[config.mk]
export PLATFORM = ihp-sg13g2
export DESIGN_NAME = dac_channel_sequencer
export DESIGN_NICKNAME = d
export VERILOG_FILES = /design/src/rtl/dac_channel_sequencer.sv
export SDC_FILE = /design/constraint.sdc
export NUM_CORES = 1
export LEC_CHECK = 0
export BUFFER_PORTS_ARGS = -buffer_cell sg13g2_buf_2
export CORE_MARGIN = 20
export CORE_UTILIZATION = 58
export DETAILED_ROUTE_END_ITERATION = 12
export HOLD_SLACK_MARGIN = 0.05
export MAX_ROUTING_LAYER = Metal4
export PLACE_DENSITY = 0.86
export SKIP_LAST_GASP = 1
export SLEW_MARGIN = 15
export SYNTH_ARGS = -nofsm -noshare
export SYNTH_HDL_FRONTEND = slang
export SYNTH_SLANG_ARGS = --single-unit
[constraint.sdc]
create_clock -name clock -period 1.85 [get_ports clock]
set_input_delay 0.37 -clock clock [delete_from_list [all_inputs] [get_ports clock]]
set_output_delay 0.37 -clock clock [all_outputs]
set_load 0.05 [all_outputs]
[src/rtl/dac_channel_sequencer.sv]
// Round-robin writer that time-multiplexes NUM_CH channel words onto one shared
// parallel DAC bus. Each slot runs setup, strobe and hold phases. Optionally, a
// channel whose word has not changed since its last write is skipped.
//
// state  | meaning
// IDLE   | no slot in progress; a decision is made every cycle while enabled
// SETUP  | select/data driven, strobe low
// STROBE | write_signal high
// HOLD   | select/data held after strobe; the last cycle is the next decision
module dac_channel_sequencer #(
    parameter int NUM_CH    = 4,
    parameter int DATA_W    = 8,
    parameter int SEL_W     = 2,
    parameter int SETUP_CYC = 4,
    parameter int WR_CYC    = 8,
    parameter int HOLD_CYC  = 4
) (
    input  logic                     clock,
    input  logic                     reset,
    input  logic                     enable,
    input  logic                     only_changed,
    input  logic [NUM_CH-1:0]        ch_enable,
    input  logic [NUM_CH*DATA_W-1:0] ch_data,
    output logic                     write_signal,
    output logic [SEL_W-1:0]         gest_select,
    output logic [DATA_W-1:0]        gest_out,
    output logic                     frame_done
);

    localparam int MAX_SW  = (SETUP_CYC > WR_CYC) ? SETUP_CYC : WR_CYC;
    localparam int MAX_CYC = (MAX_SW > HOLD_CYC) ? MAX_SW : HOLD_CYC;
    localparam int CNT_W   = (MAX_CYC > 1) ? $clog2(MAX_CYC) : 1;

    localparam logic [CNT_W-1:0] SETUP_LD = CNT_W'(SETUP_CYC - 1);
    localparam logic [CNT_W-1:0] WR_LD    = CNT_W'(WR_CYC - 1);
    localparam logic [CNT_W-1:0] HOLD_LD  = CNT_W'(HOLD_CYC - 1);

    typedef enum logic [1:0] {IDLE, SETUP, STROBE, HOLD} state_t;

    state_t              state_q, state_d;
    logic [CNT_W-1:0]    cnt_q, cnt_d;
    logic [SEL_W-1:0]    sel_q, sel_d;
    logic [DATA_W-1:0]   out_q, out_d;
    logic [SEL_W-1:0]    last_ch_q, last_ch_d;
    logic [DATA_W-1:0]   shadow_q [NUM_CH];
    logic [DATA_W-1:0]   shadow_d [NUM_CH];
    logic [NUM_CH-1:0]   valid_q, valid_d;

    logic [NUM_CH-1:0]   elig;
    logic                any_elig;
    logic                hi_found;
    logic                wrap;
    logic [SEL_W-1:0]    pick_lo, pick_hi, pick;
    logic [DATA_W-1:0]   data_lo, data_hi, pick_data;
    logic                decide;

    assign gest_select = sel_q;
    assign gest_out    = out_q;

    // Eligibility and round-robin pick; descending scan so the lowest index wins.
    always_comb begin
        elig     = '0;
        pick_lo  = '0;
        pick_hi  = '0;
        data_lo  = '0;
        data_hi  = '0;
        hi_found = 1'b0;
        for (int i = NUM_CH - 1; i >= 0; i--) begin
            elig[i] = ch_enable[i] &
                      (~only_changed | ~valid_q[i] |
                       (ch_data[i*DATA_W +: DATA_W] != shadow_q[i]));
            if (elig[i]) begin
                pick_lo = SEL_W'(i);
                data_lo = ch_data[i*DATA_W +: DATA_W];
                if (i > int'(last_ch_q)) begin
                    hi_found = 1'b1;
                    pick_hi  = SEL_W'(i);
                    data_hi  = ch_data[i*DATA_W +: DATA_W];
                end
            end
        end
        any_elig  = |elig;
        wrap      = ~hi_found;
        pick      = hi_found ? pick_hi : pick_lo;
        pick_data = hi_found ? data_hi : data_lo;
    end

    // Slot sequencing, shadow capture and slot-start decision.
    always_comb begin
        state_d      = state_q;
        cnt_d        = cnt_q;
        sel_d        = sel_q;
        out_d        = out_q;
        last_ch_d    = last_ch_q;
        shadow_d     = shadow_q;
        valid_d      = valid_q;
        write_signal = 1'b0;
        frame_done   = 1'b0;
        decide       = 1'b0;

        case (state_q)
            IDLE: decide = 1'b1;
            SETUP: begin
                if (cnt_q == '0) begin
                    state_d = STROBE;
                    cnt_d   = WR_LD;
                end else begin
                    cnt_d = cnt_q - 1'b1;
                end
            end
            STROBE: begin
                write_signal = 1'b1;
                if (cnt_q == WR_LD) begin
                    for (int i = 0; i < NUM_CH; i++) begin
                        if (SEL_W'(i) == last_ch_q) begin
                            shadow_d[i] = out_q;
                            valid_d[i]  = 1'b1;
                        end
                    end
                end
                if (cnt_q == '0) begin
                    state_d = HOLD;
                    cnt_d   = HOLD_LD;
                end else begin
                    cnt_d = cnt_q - 1'b1;
                end
            end
            HOLD: begin
                if (cnt_q == '0) begin
                    decide     = 1'b1;
                    frame_done = ~any_elig | wrap;
                end else begin
                    cnt_d = cnt_q - 1'b1;
                end
            end
            default: state_d = IDLE;
        endcase

        if (decide) begin
            if (enable && any_elig) begin
                state_d   = SETUP;
                cnt_d     = SETUP_LD;
                sel_d     = pick;
                out_d     = pick_data;
                last_ch_d = pick;
            end else begin
                state_d = IDLE;
            end
        end
    end

    // State register; reset aborts any slot in progress and invalidates shadows.
    always_ff @(posedge clock) begin
        if (reset) begin
            state_q   <= IDLE;
            cnt_q     <= '0;
            sel_q     <= '0;
            out_q     <= '0;
            last_ch_q <= SEL_W'(NUM_CH - 1);
            valid_q   <= '0;
        end else begin
            state_q   <= state_d;
            cnt_q     <= cnt_d;
            sel_q     <= sel_d;
            out_q     <= out_d;
            last_ch_q <= last_ch_d;
            valid_q   <= valid_d;
        end
    end

    // Shadow words carry no reset; their valid bits gate their use.
    always_ff @(posedge clock) begin
        shadow_q <= shadow_d;
    end

endmodule
==> Yosys cells after proc, flatten, opt, wreduce, memory -nomap -nowiden <==
Index checks and enable logic that the tools add are counted.
{ "word_totals": {"register_bits": 53, "output_inout_bits": 12} }
{ "op_classes": {"add_sub_neg": 1, "magnitude_cmp": 3, "n_eq_ne": 13, "mux": 44, "bitwise_logic": 20, "n_reduce_logical": 12} }
{ "op_table": {"columns": ["op", "n"], "rows": [
  ["$mux 8", 11],
  ["$ne 8x8->1", 4],
  ["$mux 2", 14],
  ["$mux 3", 5],
  ["$reduce_and 3->1", 5],
  ["$mux 1", 11],
  ["$or 1x1->1", 9],
  ["$pmux 3 s3", 1],
  ["$not 1->1", 7],
  ["$ne 3x3->1 const B", 2],
  ["$and 1x1->1", 4],
  ["$eq 2x2->1 const A", 2],
  ["$eq 2x2->1 const B", 2],
  ["$gt 2x2->1 const A", 2],
  ["$logic_not 2->1", 2],
  ["$pmux 2 s2", 1],
  ["$reduce_or 4->1", 1],
  ["$eq 3x3->1 const B", 1],
  ["$logic_not 3->1", 1],
  ["$reduce_bool 3->1", 1],
  ["$sub 3x1->3 const B", 1],
  ["$eq 1x2->1 const A", 1],
  ["$eq 2x1->1 const B", 1],
  ["$gt 1x2->1 const A", 1],
  ["other kinds (3)", 3]
]} }

==> Depth between registers and ports, before layout <==
Gate-level depths: netlist (run 1).
{ "logic_depth": {"ltp_word": 13, "mapped_depth": 10, "mapped_depth_nobuf": 8} }

==> Worst setup path after synthesis (run 1) <==
Ideal clock, no wire load.
{ "synth_timing": {"kind": "input-to-output", "startpoint": "in ch_data[13]", "endpoint": "out frame_done", "arrival_ns": 1.780, "setup_slack_ns": -0.300, "cell_stages": 7, "path_buffers": 1, "path_cell_list": "xor2_1 -> nor4_1 -> nand4_1 -> nand4_1 -> buf_2 -> inv_1 -> nor4_1"} }
{ "synth_between": {"elab_chain_len": 8, "word_cells_on_any_way": 10} }
{ "synth_rtl": {"columns": ["element", "line_no", "rtl"], "rows": [
  ["from (decl)", "23", "input logic [NUM_CH*DATA_W-1:0] ch_data,"],
  ["$ne 8x8->1 *", "71", "(ch_data[i*DATA_W +: DATA_W] != shadow_q[i]));"],
  ["$or 1x1->1 *", "70", "(~only_changed | ~valid_q[i] |"],
  ["$and 1x1->1 *", "69", "elig[i] = ch_enable[i] &"],
  ["$reduce_or 4->1 or $mux 1 (tied branches)", "82, 72", null],
  ["$not 1->1 (on tied branches)", "131, 83", null],
  ["$or 1x1->1 *", "131", "frame_done = ~any_elig | wrap;"],
  ["$mux 1 *", "129", "if (cnt_q == '0) begin"],
  ["$mux 1 *", "101", "case (state_q)"],
  ["to (decl)", "27", "output logic frame_done"]
]} }
Every way passes the cells marked *; elsewhere a longest branch is shown, timed or not.

==> Final worst setup path (run 1) <==
{ "layout_timing": {"startpoint": "in ch_data[20]", "endpoint": "out frame_done"} }
{ "layout_between": {"elab_chain_len": 10, "word_cells_on_any_way": 12} }
{ "layout_rtl": {"columns": ["element", "line_no", "rtl"], "rows": [
  ["$ne 8x8->1 *", "71", null],
  ["$or 1x1->1 *", "70", null],
  ["$and 1x1->1 *", "69", null],
  ["$mux 1", "72", "if (elig[i]) begin"],
  ["$mux 1", "75", "if (i > int'(last_ch_q)) begin"],
  ["$mux 1", "72", null],
  ["$not 1->1", "83", "wrap = ~hi_found;"],
  ["$or 1x1->1 *", "131", null],
  ["$mux 1 *", "129", null],
  ["$mux 1 *", "101", null]
]} }
Marks and branches as above.

==> run_results.csv, run 1 <==
group,metric,value,unit
outcome,status,"finished clean",
timing,slew-limit-headroom,84.8,%
timing,setup_viol,0,
clocking,clk_pin_slew,50,ps
logic_synthesis,synth_warnings,1,
placement,io_buffers,51,
timing,fin_skew,6.73,ps
final_layout,fillers,409,
detailed_routing,route.metal4.wl,661,um
floorplan,pin_count,52,
logic_synthesis,synth_top_area_share,44.9,%
detailed_routing,num_vias,2801,
global_routing,antenna_found_initial,0,
detailed_routing,vias_per_cell,6.12,
final_layout,n_antenna_cell,0,
timing,fin_setup_tns,0,ps
logic_synthesis,netlist-cell-type-count,30,
detailed_routing,metal3WireLength,5500,um
timing,finalMaxSlewViolations,0,
logic_synthesis,synth_flop_cell,"dfrbpq_1",
global_routing,grtUsageTotal,12.1,%
logic_synthesis,yosys-top-cells-area,"dfrbpq_1, mux2_1, xor2_1",
placement,gp_congestion,0.656,
worst_setup_path,criticalPathCategory,"in2out",
clocking,clock_latency,240,ps
timing,finalCritPeriodShare,96.4,%
clocking,cts_sinks,53,
timing,timing.hold.ws,273,ps
detailed_routing,drt_iter0_drc,176,
floorplan,die_w,140,um
detailed_routing,drt-metal2-wl,6150,um
clocking,cts_tree,"done",
power_and_ir_drop,ir_drop,5.51,mV
logic_synthesis,seq_area_frac_synth,44.9,%
power_and_ir_drop,p_per_area,428,nW/um^2
timing,worstMarginPinSlew,381,ps
worst_setup_path,end_kind,"output pin",
job,maxCapViolations,0,
global_routing,grt_max_degree,9,
final_layout,synthToLayoutAreaGrowth,20.2,%
worst_setup_path,cp.required,1480,ps
detailed_routing,postRouteWirelength,12300,um
timing,finalWorstPathRequiredPeriod,1780,ps
min_path,worstHoldPathType,"in2reg",
detailed_routing,drcViolationCount,0,
worst_setup_path,cp_max_fo,3,
detailed_routing,detail-route-antenna-nets,0,
placement,dp_hpwl,9980,um
detailed_routing,wl_per_cell,26.9,um
timing,clock.fmax,561,MHz
logic_synthesis,synth-seq-cells,53,
floorplan,die_height,140,um
final_layout,multi_input_area,3060,sq um
global_routing,grt_pass1_wl,19000,um
logic_synthesis,yosysTopAreaCell,"dfrbpq_1",
logic_synthesis,synth_cells,329,
clocking,cts_root_buf,"buf_4",
detailed_routing,first_pass_iters,4,
power_and_ir_drop,total_power,0.00298,W
logic_synthesis,ys_top_cells_by_count,"dfrbpq_1, mux2_1, nor2_1",
clocking,ctsLongestPathBuffers,2,
global_routing,grt_overflow_total,0,
global_routing,grt_pass1_vias,2893,
power_and_ir_drop,p_leak,192,nW
floorplan,tapCellCount,0,
final_layout,final_layout_size_suffix_gt1_share,17.7,%
logic_synthesis,syn_avg_cell_area,17.6,sq um
final_layout,nets,497,
floorplan,start_util,61.6,%
logic_synthesis,yosys.cell_count.top_type,"dfrbpq_1",
final_layout,seqCellArea,2600,sq um
floorplan,die-area,19600,sq um
clocking,cts_max_level,3,
worst_setup_path,start_kind,"primary input",
worst_setup_path,worstPathArrival,1410,ps
floorplan,design.core.area,9390,sq um
clocking,cts_buffers,9,
logic_synthesis,netlist_area,5780,sq um
floorplan,fp-row-count,25,
timing,finalHoldViolations,0,
timing,fanout_violations,0,
[power breakdown]
part	internal (W)	switching, W	total [W]
Combinational	0.000284	0.000450	0.000734
Sequential	0.00170	0.000102	0.00180
Clock	0.000185	0.000258	0.000443
Total	0.00217	0.000810	0.00298
[metrics by stage]
| step | std cells | instance area (sq um) | worst slack (ps) | util (%) |
|---|---|---|---|---|
| final | 458 | 6950 | 66.6 | 74.0 |
| after detailed placement | 444 | 6730 | -38.6 | 71.6 |
| after floorplan | 381 | 6170 | 25.9 | - |
| after CTS | 458 | 6890 | 11.2 | 73.4 |
| after global routing | 458 | 6950 | -21.1 | 74.0 |
| after global placement | 444 | 6730 | 42.9 | 71.6 |
[worst paths after layout]
kind | start | to | slack, ps | cells after the start
worst max-delay path | ch_data[20] | frame_done | 70 | 8
worst min-delay path | reset | valid_q[0] | 270 | 2
worst max register to register | shadow_q[31] | gest_out[1] | 190 | 9
worst min register to register | gest_select[1] | gest_select[1] | 320 | 2
[flip-flops by register name, summed over array words and instances, names as in the netlist]
signal       count
valid_q          4
state_q          2
shadow_q        32
last_ch_q        2
gest_select      2
cnt_q            3
gest_out         8
[final cells by class]
class	instances	area share [%]
sequential	53	37.4
inverter	7	0.549
tie	53	5.54
clock buffer	9	1.88
multi-input combinational	252	44.0
timing repair buffer	81	10.4
clock inverter	3	0.235
[layer usage]
metal	up-vias	GRT usage [%]	part of all wire (%)
Metal5	-	-	0
Metal4	0	0.0477	5.4
Metal3	111	14.0	45
Metal2	1279	21.5	50
Metal1	1411	-	-
[logic make-up after synthesis]
kind of cell,synth area share (%)
buf+inv,3.01
mux,15.1
flops,44.9
simple gates,18.7
other cells,0.126
xor+xnor,8.29
compound gates,9.88
[worst max-delay path, stage by stage]
cell and delay, ps:
buf_2 80, xor2_1 120, nor4_2 150, nand4_1 210, nand2_2 100, a21oi_2 90
nor4_2 150, buf_8 140
[layout by cell type, fill, tap and decap left out, types with 21 or more instances in the layout]
cell type,synthesis,routed
nor2_1,38,38
xor2_1,29,29
buf_1,11,22
a21oi_1,23,22
tiehi,1,53
dfrbpq_1,53,53
mux2_1,48,48
buf_2,3,57
o21ai_1,21,21
[timing repair]
| action | 4_1_cts | 5_1_grt |
|---|---|---|
| hold buffers | 0 | 0 |
| setup endpoints to repair | 1 | 1 |
| setup buffers | 2 | 0 |
| gates resized for setup | 1 | 6 |
| pin swaps | 2 | 3 |
Power figures use the tool's default switching activity.
==> inputs of run 2 (changes only) <==
- CORE_UTILIZATION: 58 -> 30
- PLACE_DENSITY: 0.86 -> 0.51
==> run_results.csv, run 2 (synthesis gave the netlist of run 1 again) <==
group,metric,value,unit
global_routing,grtUsageTotal,7.85,%
timing,fin_skew,6.65,ps
power_and_ir_drop,p_sw,0.000822,W
power_and_ir_drop,combinationalPowerShare,25.1,%
floorplan,design.core.area,18800,sq um
detailed_routing,detail-route-antenna-nets,0,
worst_setup_path,crit_path_start,"ch_data[22]",
worst_setup_path,cp.required,1480,ps
global_routing,antenna_found_initial,0,
final_layout,layout_commonest_cell,"buf_2",
detailed_routing,drt_iter0_drc,88,
worst_setup_path,cp_max_fo,2,
global_routing,grt_max_degree,9,
clocking,cts_root_buf,"buf_4",
floorplan,start_util,30.7,%
floorplan,die_height,179,um
worst_setup_path,path_buf_inv,4,
final_layout,final_util,38.5,%
timing,clock.fmax,561,MHz
worst_setup_path,worstPathCellList,"buf_2, xor2_1, nor3_1, buf_2, nand4_1, buf_2, nand2_2, a21oi_2, nor4_2, buf_8",
worst_setup_path,critPathSlowestCell,"nor4_2",
power_and_ir_drop,p_per_area,417,nW/um^2
clocking,clock_latency,240,ps
timing,timing.hold.ws,279,ps
final_layout,largest_reg_flops,32,
placement,placed_area,6970,sq um
worst_setup_path,criticalPathCategory,"in2out",
detailed_routing,drcViolationCount,0,
final_layout,synthToLayoutAreaGrowth,25.2,%
clocking,ctsLongestPathBuffers,2,
detailed_routing,postRouteWirelength,13100,um
placement,gp_congestion,0.595,
outcome,status,"finished clean",
clocking,cts_tree,"done",
power_and_ir_drop,power_frac_clock,15.1,%
detailed_routing,wl_per_cell,26.7,um
floorplan,fp-row-count,36,
clocking,cts_max_level,3,
min_path,worstHoldPathType,"in2reg",
global_routing,grt_pass1_vias,2914,
worst_setup_path,crit_family,"simple AND/OR/NAND/NOR gates",
power_and_ir_drop,ir_drop,6.72,mV
floorplan,pin_count,52,
placement,io_buffers,51,
floorplan,die-area,32000,sq um
timing,worstMarginPinSlew,331,ps
timing,fanout_violations,0,
min_path,hp-start,"reset",
global_routing,grt_pass1_wl,19700,um
clocking,cts_sinks,53,
clocking,cts_buffers,9,
global_routing,grt_overflow_total,0,
final_layout,regMostFlops,"shadow_q",
clocking,holdBufCountCts,0,
timing,finalMaxSlewViolations,0,
final_layout,n_antenna_cell,0,
final_layout,final_area,7240,sq um
final_layout,nets,530,
floorplan,tapCellCount,0,
worst_setup_path,end_kind,"output pin",
worst_setup_path,critPathMostFrequentCell,"buf_2",
power_and_ir_drop,p_seq_share,59.8,%
worst_setup_path,worstPathArrival,1410,ps
timing,finalHoldViolations,0,
detailed_routing,num_vias,2744,
final_layout,final_cell_mix,"buf_2, tiehi, buf_1",
power_and_ir_drop,total_power,0.00302,W
timing,rsz0062_at_grt,"yes",
timing,finalCritPeriodShare,96.4,%
worst_setup_path,start_kind,"primary input",
floorplan,die_w,179,um
timing,finalWorstPathRequiredPeriod,1780,ps
timing,fin_setup_tns,0,ps
power_and_ir_drop,intPower,0.00219,W
power_and_ir_drop,sw_frac_of_total,27.3,%
timing,slew-limit-headroom,86.8,%
worst_setup_path,crit_path_max_incr_delay,200,ps
job,maxCapViolations,0,
timing,setup_viol,0,
power_and_ir_drop,p_leak,746,nW
placement,dp_hpwl,10800,um
final_layout,final_layout_size_suffix_gt1_share,18.1,%
detailed_routing,first_pass_iters,4,
detailed_routing,vias_per_cell,5.59,
clocking,clk_pin_slew,50,ps
worst_setup_path,r2r_start,"shadow_q[14]",
[run 2: changes by cell type in the layout (fill, tap and decap cells not counted), moves of 3 or more]
| cell | change |
|---|---|
| dfrbpq_2 | +3 |
| buf_1 | +29 |
| buf_4 | +3 |
| dfrbpq_1 | -3 |
[run 2: metrics by stage]
step                setup slack [ps]  cells
detailed placement             -8.33    473
global placement               -32.2    473
floorplan                       25.9    381
finish                          66.7    491
global route                   -39.8    491
CTS                             6.03    487
[run 2: area by class of cell]
cell class / count / area [sq um]
Clock inverter: 3 / 16.3
Inverter: 7 / 38.1
Clock buffer: 9 / 131
Fill cell: 1236 / 11600
Sequential cell: 53 / 2600
Timing Repair Buffer: 114 / 1000
Tie cell: 53 / 385
Multi-Input combinational cell: 252 / 3060
[run 2: routing by layer]
layer | up-vias | wire [um] | share of wire, % | GRT usage [%]
Metal1 | 1481 | - | - | -
Metal2 | 1224 | 7010 | 53 | 13.6
Metal3 | 39 | 5950 | 45 | 9.50
Metal4 | 0 | 154 | 1.2 | 0
Metal5 | - | 0 | 0 | -
[run 2: repair_timing]
| item | in CTS | in global routing |
|---|---|---|
| pin swaps | 3 | 8 |
| resized for setup | 2 | 9 |
| setup buffers | 2 | 4 |
| endpoints found under the setup margin | 1 | 1 |
[run 2: path summary, 6_finish.rpt]
| check | slack (ps) | to | cells past startpoint |
|---|---|---|---|
| hold / removal | 280 | cnt_q[2] | 2 |
| setup reg to reg | 250 | gest_out[3] | 12 |
| setup / recovery | 70 | frame_done | 10 |
| hold reg to reg | 310 | gest_select[1] | 2 |
[run 2: power groups by stage]
stage                     sequential (W)  combinational [W]  clock [W]
after floorplan                  0.00186           0.000424          0
after global placement           0.00183           0.000743          0
after detailed placement         0.00183           0.000751          0
after CTS                        0.00181           0.000756   0.000473
after global routing             0.00182           0.000833   0.000522
final                            0.00180           0.000757   0.000457
[run 2: worst register-to-register path, stage delays in order (launching register included)]
cell,delay (ps)
dfrbpq_2,200
xor2_1,90
nor3_1,110
buf_2,100
nand4_1,110
buf_2,110
buf_1,90
a221oi_1,130
buf_2,160
buf_1,100
a221oi_1,90
nand3b_1,120
a21oi_1,70
==> inputs of run 3 (changes only) <==
- CORE_ASPECT_RATIO: not set -> 0.7
==> run_results.csv, run 3 (synthesis gave the netlist of run 1 again) <==
group,metric,value,unit
global_routing,grt_overflow_total,0,
timing,clock.fmax,572,MHz
floorplan,die_w,206,um
global_routing,grt_max_degree,9,
worst_setup_path,path_buf_inv,4,
worst_setup_path,criticalPathCategory,"in2out",
final_layout,fillers,1226,
clocking,clock_latency,180,ps
worst_setup_path,crit_path_max_incr_delay,170,ps
worst_setup_path,cp_max_fo,3,
final_layout,final_area,7190,sq um
timing,finalMaxSlewViolations,0,
global_routing,grt_pass1_vias,3031,
final_layout,final_layout_size_suffix_gt1_share,17.5,%
final_layout,nets,514,
placement,io_buffers,51,
detailed_routing,vias_per_cell,5.65,
global_routing,antenna_found_initial,0,
worst_setup_path,critPathSlowestCell,"nor4_2",
worst_setup_path,start_kind,"primary input",
clocking,cts_sinks,53,
clocking,cts_max_level,3,
placement,gp_congestion,0.628,
detailed_routing,detail-route-antenna-nets,0,
power_and_ir_drop,ir_drop,3.79,mV
timing,fanout_violations,0,
timing,slew-limit-headroom,88.2,%
floorplan,design.core.area,18800,sq um
timing,fin_skew,4.22,ps
final_layout,layout_commonest_cell,"buf_2",
worst_setup_path,crit_family,"simple AND/OR/NAND/NOR gates",
job,maxCapViolations,0,
clocking,cts_buffers,9,
clocking,clk_pin_slew,30,ps
min_path,worstHoldPathType,"reg2reg",
detailed_routing,drcViolationCount,0,
global_routing,grt_pass1_wl,20400,um
clocking,cts_tree,"done",
floorplan,fp-row-count,30,
timing,finalCritPeriodShare,94.5,%
detailed_routing,postRouteWirelength,13600,um
detailed_routing,num_vias,2684,
timing,finalHoldViolations,0,
outcome,status,"finished clean",
final_layout,final_cell_mix,"buf_2, dfrbpq_1, tiehi",
clocking,ctsLongestPathBuffers,2,
timing,finalWorstPathRequiredPeriod,1750,ps
power_and_ir_drop,p_per_area,447,nW/um^2
global_routing,grtUsageTotal,8.08,%
floorplan,die_height,156,um
detailed_routing,wl_per_cell,28.7,um
floorplan,start_util,30.8,%
final_layout,fin_cells,475,
worst_setup_path,worstPathArrival,1380,ps
power_and_ir_drop,p_leak,750,nW
worst_setup_path,cp.required,1480,ps
placement,dp.cells,461,
timing,worst_slack,101,ps
floorplan,pin_count,52,
worst_setup_path,end_kind,"output pin",
timing,worstMarginPinSlew,295,ps
timing,rsz0062_at_grt,"no",
timing,timing.hold.ws,303,ps
detailed_routing,first_pass_iters,4,
final_layout,synthToLayoutAreaGrowth,24.4,%
floorplan,tapCellCount,0,
final_layout,n_antenna_cell,0,
timing,fin_setup_tns,0,ps
placement,dp_hpwl,11200,um
clocking,cts_root_buf,"buf_8",
placement,dpl_worst_slack,8.98,ps
final_layout,regMostFlops,"shadow_q",
worst_setup_path,worstPathCellList,"buf_2, xor2_1, nor4_2, nand4_1, buf_2, nand4_1, inv_1, nor4_2, buf_8",
final_layout,largest_reg_flops,32,
detailed_routing,drt_iter0_drc,113,
timing,setup_viol,0,
floorplan,die-area,32200,sq um
placement,placed_area,6880,sq um
==> run 3: metrics by stage <==
stage,total power (W),utilization (%)
2_1_floorplan,0.00229,-
3_3_place_gp,0.00257,36.6
3_5_place_dp,0.00257,36.6
4_1_cts,0.00323,37.9
6_report,0.00321,38.3
5_1_grt,0.00337,38.3
==> run 3: final cells by class <==
class                   count  area [sq um]  area share, %
clock buffers               9           212           2.95
clock inverters             3          16.3          0.227
inverters                   7          38.1          0.530
multi-input cells         252          3050           42.4
flip-flops and latches     53          2600           36.1
tie cells                  53           385           5.35
repair buffers             98           894           12.4
==> run 3: report_power, final <==
group / total (W) / internal, W / switching (W)
clock: 0.000652 / 0.000363 / 0.000288
combinational: 0.000747 / 0.000299 / 0.000447
sequential: 0.00181 / 0.00170 / 0.000108
==> run 3: worst paths after layout <==
kind	startpoint	slack [ps]	depth (start not counted)	to
worst max-delay path	ch_data[14]	100	9	frame_done
worst max register to register	shadow_q[13]	280	11	gest_out[7]
worst min register to register	gest_select[1]	300	2	gest_select[1]
worst min-delay path	gest_select[1]	300	2	gest_select[1]
==> run 3: repair_timing <==
action                     4_1_cts  5_1_grt
resized for setup                0        7
setup buffers                    0        2
hold endpoints to repair         0        0
setup endpoints to repair        0        1
hold buffers                     0        0
==> run 3: tightest hold or removal path, stage by stage, from the launching register on <==
cell	delay, ps
dfrbpq_1	170
nand2_1	30
a21oi_1	60
==> run 3: layer usage <==
metal	GRT usage (%)	up-vias	routed length [um]
Metal2	11.3	1210	5960
Metal1	-	1452	-
Metal4	0.0142	0	86
Metal5	-	-	0
Metal3	11.7	22	7580
